--- config.mk ---
export PLATFORM = ihp-sg13g2
export DESIGN_NAME = blit_scheduler
export DESIGN_NICKNAME = d
export VERILOG_FILES = /design/src/rtl/blit_scheduler.sv
export SDC_FILE = /design/constraint.sdc
export NUM_CORES = 1
export LEC_CHECK = 0
export BUFFER_PORTS_ARGS = -buffer_cell sg13g2_buf_2
export CAP_MARGIN = 20
export CORE_AREA = 35 35 144 191
export CTS_BUF_LIST = sg13g2_buf_4
export DETAILED_ROUTE_END_ITERATION = 8
export DIE_AREA = 0 0 179 226
export PLACE_DENSITY = 0.68
export SLEW_MARGIN = 20
export SYNTH_ARGS = -nofsm -noshare
export SYNTH_HDL_FRONTEND = slang
export SYNTH_SLANG_ARGS = --single-unit
--- constraint.sdc ---
create_clock -name clk -period 1.65 [get_ports clk]
set_clock_uncertainty 0.1 [all_clocks]
set_input_delay 0.33 -clock clk [delete_from_list [all_inputs] [get_ports clk]]
set_output_delay 0.33 -clock clk [all_outputs]
set_load 0.01 [all_outputs]
--- src/rtl/blit_scheduler.sv ---
// blit_scheduler: round-robin arbiter that sequences one rectangular sprite blit at a time onto the VGA adapter port.
// Optional feature: define BLIT_TRANSPARENT_EN to suppress plots whose ROM colour equals TRANSP_COLOUR.
module blit_scheduler #(
  parameter int NREQ = 2,
  parameter int SPR_W = 80,
  parameter int SPR_H = 120,
  parameter int ADDR_W = 14,
  parameter int X_MAX = 320,
  parameter int Y_MAX = 240,
  parameter logic [2:0] TRANSP_COLOUR = 3'b101
) (
  input  logic                     clk,
  input  logic                     reset,
  input  logic [NREQ-1:0]          req,
  input  logic [9*NREQ-1:0]        req_x,
  input  logic [8*NREQ-1:0]        req_y,
  input  logic [ADDR_W*NREQ-1:0]   req_base,
  output logic [NREQ-1:0]          gnt,
  output logic [NREQ-1:0]          done,
  output logic                     busy,
  output logic [ADDR_W-1:0]        rom_addr,
  input  logic [2:0]               rom_data,
  output logic [8:0]               vga_x,
  output logic [7:0]               vga_y,
  output logic [2:0]               vga_colour,
  output logic                     vga_plot
);
  localparam int PW = NREQ > 1 ? $clog2(NREQ) : 1;
  localparam int CW = $clog2(SPR_W + 1);
  localparam int RW = $clog2(SPR_H + 1);
  localparam logic [CW-1:0] C_LAST = CW'(SPR_W - 1);
  localparam logic [RW-1:0] R_LAST = RW'(SPR_H - 1);
  localparam logic [PW-1:0] P_LAST = PW'(NREQ - 1);
  localparam logic [9:0] XM = 10'(X_MAX);
  localparam logic [8:0] YM = 9'(Y_MAX);

  typedef enum logic [1:0] {IDLE, SCAN, DRAIN, DONE} state_t;

  state_t state;
  logic [PW-1:0] ptr, sel, win;
  logic any;
  logic [2*NREQ-1:0] rot;
  logic [8:0] x;
  logic [7:0] y;
  logic [CW-1:0] col, col_d;
  logic [RW-1:0] row, row_d;
  logic valid_d;
  logic [9:0] x_sum;
  logic [8:0] y_sum;
  logic in_bounds;

  assign rot = {req, req} >> ptr;

  // Round-robin pick: the lowest offset from ptr with a pending request wins.
  always_comb begin
    win = '0;
    any = 1'b0;
    for (int k = NREQ - 1; k >= 0; k--) begin
      if (rot[k]) begin
        win = PW'((int'(ptr) + k) >= NREQ ? int'(ptr) + k - NREQ : int'(ptr) + k);
        any = 1'b1;
      end
    end
  end

  // Blit sequencer: grant, row-major address scan, pipeline drain, completion pulse.
  always_ff @(posedge clk) begin
    if (!reset) begin
      state <= IDLE;
      ptr <= '0;
      sel <= '0;
      gnt <= '0;
      done <= '0;
      busy <= 1'b0;
      rom_addr <= '0;
      x <= '0;
      y <= '0;
      col <= '0;
      row <= '0;
      col_d <= '0;
      row_d <= '0;
      valid_d <= 1'b0;
    end else begin
      gnt <= '0;
      done <= '0;
      valid_d <= state == SCAN;
      col_d <= col;
      row_d <= row;
      case (state)
        IDLE: if (any) begin
          state <= SCAN;
          sel <= win;
          ptr <= win == P_LAST ? '0 : win + 1'b1;
          gnt <= NREQ'(1) << win;
          busy <= 1'b1;
          x <= req_x[9*win +: 9];
          y <= req_y[8*win +: 8];
          rom_addr <= req_base[ADDR_W*win +: ADDR_W];
          col <= '0;
          row <= '0;
        end
        SCAN: begin
          rom_addr <= rom_addr + 1'b1;
          col <= col == C_LAST ? '0 : col + 1'b1;
          if (col == C_LAST) begin
            row <= row + 1'b1;
            if (row == R_LAST) state <= DRAIN;
          end
        end
        DRAIN: begin
          state <= DONE;
          done <= NREQ'(1) << sel;
        end
        default: begin
          state <= IDLE;
          busy <= 1'b0;
        end
      endcase
    end
  end

  assign x_sum = {1'b0, x} + 10'(col_d);
  assign y_sum = {1'b0, y} + 9'(row_d);
  assign vga_x = x_sum[8:0];
  assign vga_y = y_sum[7:0];
  assign vga_colour = valid_d ? rom_data : 3'b000;
  assign in_bounds = valid_d && x_sum < XM && y_sum < YM;

`ifdef BLIT_TRANSPARENT_EN
  assign vga_plot = in_bounds && rom_data != TRANSP_COLOUR;
`else
  logic unused_transp;
  assign unused_transp = ^TRANSP_COLOUR;
  assign vga_plot = in_bounds;
`endif
endmodule
; ---- Word level (Yosys, flattened, before mapping)
; Cells that the tools add are included.
[totals]
memories = 0
output_inout_bits = 40
register_bits = 69
latch_bits = 0
mem_bits_ro = 0
inputBits = 69
ramBits = 0
[op_classes]
n_bitwise = 1
magnitude_cmp = 4
n_reduce_logical = 12
muxes = 21
n_div = 0
n_addsub = 9
n_shift = 6
n_eq_ne = 7
multipliers = 2
[op_table]
columns = op, n
row1 = $pmux W14 S2, 1
row2 = $pmux W7 S2, 2
row3 = $shiftx A28 B6 Y14, 1
row4 = $mux W7, 3
row5 = $shiftx A18 B6 Y9, 1
row6 = $shiftx A16 B5 Y8, 1
row7 = $add A14 B1 Y14 const B, 1
row8 = $add A7 B1 Y7 const B, 2
row9 = $eq A7 B7 Y1 const B, 2
row10 = $mux W14, 1
row11 = $add A9 B7 Y10, 1
row12 = $lt A10 B9 Y1 const B, 1
row13 = $add A8 B7 Y9, 1
row14 = $lt A9 B8 Y1 const B, 1
row15 = $reduce_and A3 Y1, 3
row16 = $mux W1, 8
row17 = $reduce_and A2 Y1, 4
row18 = $mux W2, 3
row19 = $pmux W2 S3, 1
row20 = $mul A4 B1 Y5 const A, 1
row21 = $mul A3 B1 Y4 const A, 1
row22 = $ne A2 B1 Y1 const B, 2
row23 = $shl A1 B1 Y2 const A, 2
row24 = $shr A4 B1 Y2, 1
row25 = 15 further kinds, 17

; ---- Depth between registers and ports, before layout
; Gate-level depths: netlist of run 1.
[logic_depth]
word_depth = 9
mapped_depth = 11
ltp_nobuf = 7

; ---- Worst setup path after synthesis of run 1
; No wires, ideal clock.
[synth_timing]
kind = register to output
startpoint = register x[1]
endpoint = output vga_x[8]
path_stages_with_launch = 9
arrival_time_ps = 1102
path_buffers = 1
slack_ps = 118
required_ps = 1220
path_cell_list = dfrbpq_1 a22oi_1 or3_1 a221oi_1 or2_1 buf_1 o21ai_1 a21oi_1 xor2_1
[synth_between]
elab_chain_len = 1
[synth_lines]
columns = element, line
row1 = from (decl), 43  ; logic [8:0] x;
row2 = from (signal assigned), 96  ; x <= req_x[9*win +: 9];
row3 = $add A9 B7 Y10, 122  ; assign x_sum = {1'b0, x} + 10'(col_d);
row4 = to (decl), 23  ; output logic [8:0] vga_x,
; No other way between the ends.

; ---- Worst setup path in the final report of run 1
[layout_timing]
startpoint = register y[2]
endpoint = output vga_plot
[layout_between]
elab_chain_len = 3
[layout_lines]
columns = element, line
row1 = from (decl), 44  ; logic [7:0] y;
row2 = from (signal assigned), 97  ; y <= req_y[8*win +: 8];
row3 = $add A8 B7 Y9, 123  ; assign y_sum = {1'b0, y} + 9'(row_d);
row4 = $lt A9 B8 Y1, 127  ; assign in_bounds = valid_d && x_sum < XM && y_sum < YM;
row5 = $logic_and A1 B1 Y1, 127
row6 = to (decl), 26  ; output logic vga_plot
; No other way between the ends.

==> results.toml, run 1 <==
[die]
nWellTaps = 0
core_um2 = 16500
die_area_um2 = 40500
rows = 40
die_w_um = 179
die_h_um = 226
num_io_pins = 109
start_util_pct = 44.5

[critical_path]
crit_end = "vga_plot"
worstPathArrival_ps = 1470
crit_path_start_kind = "register"
reg2reg_depth = 7
worstReg2RegStart = "col[0]"
crit_type = "reg -> out"
r2r-end = "row[6]"
worstPathRequired_ps = 1220
end_kind = "output port"
cp-startpoint = "y[2]"
cp_max_fo = 5
reg2reg_setup_slack_ps = 220

[power]
max-vdd-ir-drop_v = 0.00466
p_total_mw = 3.63
switching_power_mw = 0.679
power.internal_mw = 2.95
p_per_area_nw_per_um2 = 383
power_frac_comb_pct = 11.8
p_clk_share_pct = 22.0
p_leak_nw = 474
swShare_pct = 18.7
seq_power_share_pct = 66.3

[sta]
slew_headroom_pct = 89.7
setup_viol = 11
max_freq_ghz = 0.527
timing.final.crit_share_pct = 115
hold_ws_ps = 147
tns_ps = -1580
fin_crit_ps = 1900
hold_viol_final = 0
slew_violations = 0
worstMarginPinSlew_ps = 259
grt_setup_unrepaired = "yes"
worst_slack_ps = -249
drv_fanout = 1

[run_status]
violations = "max-fanout violations, negative setup slack"
status = "finished with violations"

[yosys]
yosysWarnings = 1
synth_area_leaders = "dfrbpq_1, o21ai_1, nor2_1, xnor2_1, a22oi_1"
netlist.top_cell.by_area = "dfrbpq_1"
netlist_instances = 475
synth_flop_cell = "dfrbpq_1"
synth-seq-cells = 69
ys_seq_area_share_pct = 46.1
synth.cell_area_um2 = 7340
synth_cell_types = 35
syn-mean-instance-area_um2 = 15.5
yosysTopAreaCellShare_pct = 46.1

[final_layout]
fillCellCount = 954
final_common_cell = "buf_2"
fin_cells = 723
final_nets = 783
final_cell_mix = "buf_2, tiehi, buf_1, dfrbpq_1, nor2_1"
antennaDiodeCount = 0
final_area_um2 = 9480
post_route_cells_drive_above_1_share_pct = 23.0
area_delta_synth_final_pct = 29.2

[grt]
first_global_vias = 3921
grt_usage_pct = 5.76
antenna_found_initial = 0
grt.overflow.total = 0
grt_start_max_net_pins = 17
grt_pass1_wl_mm = 26.0

[clocking]
h-tree-depth = 4
cts_buffers = 17
holdBufCountCts = 0
cts_sinks = 69
ctsLongestPathBuffers = 2
clock_latency_ps = 280
cts_tree = "done"
cts-root-buf = "buf_4"
clkTransAtPathRegs_ps = 40

[detailed_routing]
drt_iter0_drc = 155
ant_nets = 0
vias = 3966
drc_errors = 0
post_drt_via_cell_ratio = 5.49
wirelength_mm = 17.6
firstDrtPassIters = 6
wl_per_cell_um = 24.4

[worst_hold_path]
min_path_type = "in -> reg"
worstHoldStart = "req_x[4]"

[place]
port_buffers = 108
post-place-cells = 665
place_area_um2 = 8880
hpwl_mm = 14.1
gp_congestion = 0.592

[run]
max_cap_violations = 0
cells in the mapped netlist, drive strengths merged (8+ instances only):
library cell / n
mux2: 12
a21oi: 29
a22oi: 29
nand2: 38
a221oi: 9
nand4: 9
xor2: 16
buf: 32
and2: 26
dfrbpq: 69
o21ai: 46
nor2: 55
inv: 30
nand3: 8
xnor2: 22
nor3: 10
timing repair:
action	4_1_cts	5_1_grt
setup buffers	23	8
gates resized for setup	19	7
endpoints found under the hold margin	0	0
endpoints found under the setup margin	10	12
pin swaps	21	11
per-stage QoR:
step | setup WS, ps | utilization [%]
5_1_grt | -372 | 57.5
6_report | -249 | 57.5
3_3_place_gp | 66.3 | 53.9
3_5_place_dp | 11.5 | 53.9
4_1_cts | -226 | 57.1
2_1_floorplan | 118 | -
kinds of logic after synthesis:
family	share of synthesized area, %
simple gates	20.3
buf+inv	6.38
xor+xnor	7.52
flops	46.1
other cells	0.0989
compound gates	16.6
mux	2.97
power groups by stage:
stage | combinational [mW] | sequential [mW] | clock, mW
after detailed placement | 0.417 | 2.43 | 0
final | 0.427 | 2.40 | 0.796
after CTS | 0.426 | 2.40 | 0.818
after global placement | 0.411 | 2.42 | 0
after floorplan | 0.241 | 2.42 | 0
after global routing | 0.479 | 2.41 | 0.892
flip-flops by register name, summed over array words and instances, names as in the netlist, 2 cells and up:
register	count
col_d	7
rom_addr	14
done	2
row	7
x	9
row_d	7
state	2
y	8
gnt	2
col	7
critical path: stages (launching register included):
cell	delay [ps]
dfrbpq_2	210
nor2_2	100
o21ai_1	100
o21ai_1	200
a21oi_1	150
nor3_1	140
a22oi_1	90
a21oi_1	90
buf_2	110
metal layers:
| layer | GRT usage (%) | vias to the layer above | routed length, µm |
|---|---|---|---|
| Metal3 | 9.90 | 97 | 8380 |
| Metal5 | 0 | - | 0 |
| Metal2 | 13.4 | 1772 | 8540 |
| Metal1 | - | 2097 | - |
| Metal4 | 0.0648 | 0 | 685 |
how the worst min path moves through the flow:
stage	endpoint	slack, ps	cells after the start
after CTS	x[5]	120	3
after detailed placement	done[0]	190	1
final	x[4]	150	3
after global placement	done[0]	180	1
after global routing	x[5]	110	3
after floorplan	done[0]	150	1
layout make-up:
cell class / instances / area, µm² / area share, %
clock buffer: 17 / 247 / 2.60
clock inverter: 11 / 59.9 / 0.632
inverter: 30 / 163 / 1.72
multi-input combinational: 343 / 3530 / 37.2
sequential: 69 / 3400 / 35.8
tie: 69 / 501 / 5.28
timing repair buffer: 184 / 1580 / 16.7
No activity file was read; power rests on OpenSTA's default activity.
==> inputs of run 2 (changes only) <==
Settings changed: GPL_TIMING_DRIVEN set to 0.
Clock period 1.65 ns to 1.91 ns, I/O delays scaled along.
==> run 2 against run 1 <==
The run still ends with max-fanout violations, negative setup slack unresolved. Clock power shrank 13%. Flip-flop and latch count is the same. Combinational power shrank 12%. Sequential share of layout area shrank 0.068 points. Cell area grew 0.19%. Critical path depth grew 2. Global-route usage grew 0.19 points. Via count shrank 1.2%. Die area is the same. Critical path type unchanged.
==> results.toml, run 2 (same netlist as run 1, synthesis figures left out) <==
[grt]
first_global_vias = 3884
grt.overflow.total = 0
grt_pass1_wl_mm = 26.6
grt_start_max_net_pins = 17
grt_usage_pct = 5.95
antenna_found_initial = 0

[detailed_routing]
vias = 3917
ant_nets = 0
drc_errors = 0
firstDrtPassIters = 4
wl_per_cell_um = 25.2
drt_iter0_drc = 242
wirelength_mm = 18.1
post_drt_via_cell_ratio = 5.45

[die]
core_um2 = 16500
nWellTaps = 0
die_h_um = 226
start_util_pct = 44.5
rows = 40
num_io_pins = 109
die_w_um = 179
die_area_um2 = 40500

[run_status]
violations = "max-fanout violations, negative setup slack"
status = "finished with violations"

[sta]
max_freq_ghz = 0.511
timing.final.crit_share_pct = 102
setup_viol = 4
worst_slack_ps = -47.3
hold_viol_final = 0
slew_violations = 0
drv_fanout = 1
worstMarginPinSlew_ps = 313
grt_setup_unrepaired = "yes"
slew_headroom_pct = 87.5
fin_crit_ps = 1960

[worst_hold_path]
worstHoldStart = "req_x[4]"
min_path_type = "in -> reg"
min_delay_path_depth = 3

[critical_path]
worstPathRequired_ps = 1430
worstReg2RegStart = "ptr"
cp_slowest_stage_delay_ps = 200
end_kind = "output port"
worstPathArrival_ps = 1480
cp-startpoint = "row_d[4]"
crit_slowest_cell = "dfrbpq_2"
reg2reg_depth = 10
worstPathCellList = "buf_8, a221oi_1, o21ai_1, nand4_1, buf_2, nor2_2, and2_1, o21ai_1, xor2_1, buf_2"
crit_type = "reg -> out"
cp_max_fo = 4
crit_path_start_kind = "register"

[clocking]
cts_buffers = 17
h-tree-depth = 4
clkTransAtPathRegs_ps = 40
holdBufCountCts = 0
cts_sinks = 69
cts_tree = "done"
ctsLongestPathBuffers = 2
clock_latency_ps = 290
cts-root-buf = "buf_4"

[final_layout]
largest_register_ffs = 14
antennaDiodeCount = 0
post_route_cells_drive_above_1_share_pct = 23.6
final_cell_mix = "buf_2, tiehi, dfrbpq_1, buf_1, nor2_1"
top_regs = "rom_addr: 14 flops, x: 9 flops, y: 8 flops"
area_delta_synth_final_pct = 29.4
final_nets = 779
regMostFlops = "rom_addr"
final_common_cell = "buf_2"
fillCellCount = 976

[power]
power.internal_mw = 2.55
power_frac_comb_pct = 11.9
p_total_mw = 3.15
max-vdd-ir-drop_v = 0.00380
p_per_area_nw_per_um2 = 331
switching_power_mw = 0.598
seq_power_share_pct = 66.1
p_clk_share_pct = 22.0
swShare_pct = 19.0
p_leak_nw = 469

[run]
max_cap_violations = 0

[place]
place_ws_ps = -159
gp_congestion = 0.589
port_buffers = 107
hpwl_mm = 14.8
==> run 2: cell count changes in the layout (fill, tap and decap cells not counted) <==
cell	delta
buf_1	-8
buf_4	+2
buf_8	+2
nand2_1	-1
nand2_2	+1
nor2_1	+1
nor2_2	-1
==> run 2: cell type report <==
type	instances	area [µm²]	share of cell area, %
Multi-Input combinational cell	343	3530	37.2
Sequential cell	69	3400	35.8
Timing Repair Buffer	154	1340	14.1
Tie cell	69	501	5.27
Buffer	26	256	2.69
Clock buffer	17	247	2.60
Inverter	30	163	1.72
Clock inverter	11	59.9	0.630
==> run 2: critical path: cells and delay by family, from the launching register on <==
kind,cells,cell delay (ps)
AOI/OAI and AO/OA,3,410
xor gates and xnor gates,1,120
buffers and inverters,3,280
DFF,1,200
and+or+nand+nor,3,180
==> run 2: per-layer routing <==
metal	routed length, µm	vias up	track usage (%)
Metal5	0	-	0
Metal2	8720	1709	14.0
Metal4	829	0	0.108
Metal3	8590	115	10.0
Metal1	-	2093	-
==> run 2: final timing paths <==
check	end	slack, ps
setup / recovery	vga_y[6]	-50
hold / removal	x[4]	190
setup reg to reg	y[0]	240
hold reg to reg	done[0]	190
==> run 2: power by group through the flow <==
stage,Combinational (mW),Clock (mW),Sequential (mW)
final,0.374,0.694,2.08
after global routing,0.420,0.788,2.08
after global placement,0.357,0,2.09
after detailed placement,0.376,0,2.09
after floorplan,0.208,0,2.09
after CTS,0.374,0.719,2.08
==> run 2: timing repair <==
action / 4_1_cts / 5_1_grt
setup buffers: 10 / 19
pin swaps: 12 / 12
endpoints found under the hold margin: 0 / 0
gates resized for setup: 18 / 12
endpoints found under the setup margin: 6 / 15
==> run 2: through the flow <==
step / utilization, % / std cells / cell area [µm²] / TNS (ps) / hold WS, ps
after floorplan: - / 543 / 7830 / 0 / 152
after global placement: 53.4 / 650 / 8800 / 0 / 170
after detailed placement: 54.3 / 669 / 8940 / -980 / 184
after CTS: 56.8 / 701 / 9350 / -130 / 169
after global routing: 57.7 / 719 / 9500 / -816 / 155
final: 57.7 / 719 / 9500 / -72.7 / 189
==> inputs of run 3 (changes only) <==
Settings changed: PLACE_DENSITY 0.68 to 0.71, SETUP_SLACK_MARGIN set to 0.2, TNS_END_PERCENT set to 100.
Clock period 1.91 ns to 1.6 ns, I/O delays scaled along.
==> run 3 against run 2 <==
The run still ends with max-fanout violations, negative setup slack unresolved. Cell area grew 8.4%. First-iteration DRC count up 14%. Power increased by 22%. Via count increased by 7.8%. Critical path depth increased by 1. Sequential power is 19% higher. Clock-buffer cell count unchanged. Combinational power up 46%. Worst hold slack lost 59 ps. Flip-flop and latch count unchanged. Critical path type unchanged. Largest power group unchanged.
==> results.toml, run 3 (same netlist as run 1, synthesis figures left out) <==
[die]
rows = 40
die_area_um2 = 40500
start_util_pct = 44.5
num_io_pins = 109
die_h_um = 226
core_um2 = 16500
nWellTaps = 0
die_w_um = 179

[critical_path]
worstReg2RegStart = "state[0]"
r2r-end = "y[0]"
end_kind = "output port"
cp-startpoint = "row_d[4]"
crit_path_start_kind = "register"
worstPathRequired_ps = 1180
worstPathArrival_ps = 1520
reg2reg_setup_slack_ps = 160
reg2reg_depth = 12
crit_type = "reg -> out"
cp_max_fo = 7

[final_layout]
final_cell_mix = "buf_2, buf_1, tiehi, dfrbpq_1, o21ai_1"
post_route_cells_drive_above_1_share_pct = 29.2
largest_register_ffs = 14
final_nets = 830
final_common_cell = "buf_2"
antennaDiodeCount = 0
fin_cells = 770
regMostFlops = "rom_addr"
area_delta_synth_final_pct = 40.2
top_regs = "rom_addr: 14 flops, x: 9 flops, y: 8 flops"

[detailed_routing]
drt_iter0_drc = 277
wl_per_cell_um = 25.5
drc_errors = 0
vias = 4223
wirelength_mm = 19.7
ant_nets = 0
firstDrtPassIters = 5
post_drt_via_cell_ratio = 5.48

[place]
gp_congestion = 0.592
hpwl_mm = 15.1
port_buffers = 107
post-place-cells = 669

[worst_hold_path]
worstHoldEndpoint = "x[5]"
min_path_type = "in -> reg"
min_delay_path_depth = 3
worstHoldStart = "req_x[5]"

[sta]
worst_slack_ps = -337
hold_viol_final = 0
worstMarginPinSlew_ps = 227
grt_setup_unrepaired = "yes"
max_freq_ghz = 0.516
timing.final.crit_share_pct = 121
fin_crit_ps = 1940
setup_viol = 11
slew_violations = 0
slew_headroom_pct = 90.9
drv_fanout = 1

[clocking]
cts_buffers = 17
clkTransAtPathRegs_ps = 50
holdBufCountCts = 0
cts_tree = "done"
cts-root-buf = "buf_4"
h-tree-depth = 4
ctsLongestPathBuffers = 2
cts_sinks = 69
clock_latency_ps = 290

[grt]
antenna_found_initial = 0
grt_pass1_wl_mm = 28.0
grt_start_max_net_pins = 17
grt.overflow.total = 0
grt_usage_pct = 6.27
first_global_vias = 3974

[run]
max_cap_violations = 0

[power]
max-vdd-ir-drop_v = 0.00668
p_per_area_nw_per_um2 = 374
p_total_mw = 3.85
p_leak_nw = 445

[run_status]
violations = "max-fanout violations, negative setup slack"
status = "finished with violations"
==> run 3: worst max-delay path, cell delays in order (launching register included) <==
cell	delay [ps]
dfrbpq_1	180
buf_2	80
buf_8	80
a221oi_1	100
o21ai_1	110
nand4_1	130
buf_2	120
nor2_2	70
and2_1	100
o21ai_1	70
xor2_1	100
buf_2	100
==> run 3: power by group <==
| group | switching (mW) | internal [mW] | total, mW |
|---|---|---|---|
| sequential | 0.0472 | 2.43 | 2.48 |
| clock | 0.417 | 0.407 | 0.824 |
| combinational | 0.275 | 0.272 | 0.547 |
| total | 0.739 | 3.11 | 3.85 |
==> run 3: cell type report <==
type / instances / area (µm²)
fillers: 892 / 6180
repair buffers: 199 / 1890
flip-flops and latches: 69 / 3410
clock buffers: 17 / 247
tie cells: 69 / 501
clock inverters: 11 / 59.9
inverters: 30 / 165
multi-input cells: 343 / 3610
plain buffers: 32 / 410
==> run 3: layer usage <==
metal | GRT usage (%) | routed length (µm) | up-vias
Metal1 | - | - | 2194
Metal5 | 0 | 26 | -
Metal3 | 10.3 | 8790 | 156
Metal2 | 15.2 | 9900 | 1869
Metal4 | 0.0540 | 949 | 4
==> run 3: timing repair <==
action                     in CTS  in global routing
resized for setup              54                 48
setup endpoints to repair      51                 50
pin swaps                      27                 51
setup buffers                  32                 41
==> run 3: worst max-delay path by stage <==
stage                     slack (ps)        to  depth (start not counted)
after floorplan                  150  vga_x[8]                          8
after global placement          -110      y[0]                         10
after detailed placement        -420      y[0]                         12
after CTS                       -340  vga_y[6]                         11
after global routing            -470  vga_y[6]                         11
final                           -340  vga_y[6]                         11
==> run 3: through the flow <==
| stage | utilization (%) | setup TNS (ps) | hold slack (ps) | worst slack, ps | cell area, µm² |
|---|---|---|---|---|---|
| detailed placement | 54.4 | -6620 | 181 | -416 | 8970 |
| floorplan | - | 0 | 152 | 150 | 7860 |
| CTS | 59.5 | -2560 | 110 | -340 | 9810 |
| finish | 62.5 | -2640 | 131 | -337 | 10300 |
| global placement | 53.6 | -814 | 169 | -111 | 8830 |
| global route | 62.5 | -4100 | 100 | -469 | 10300 |
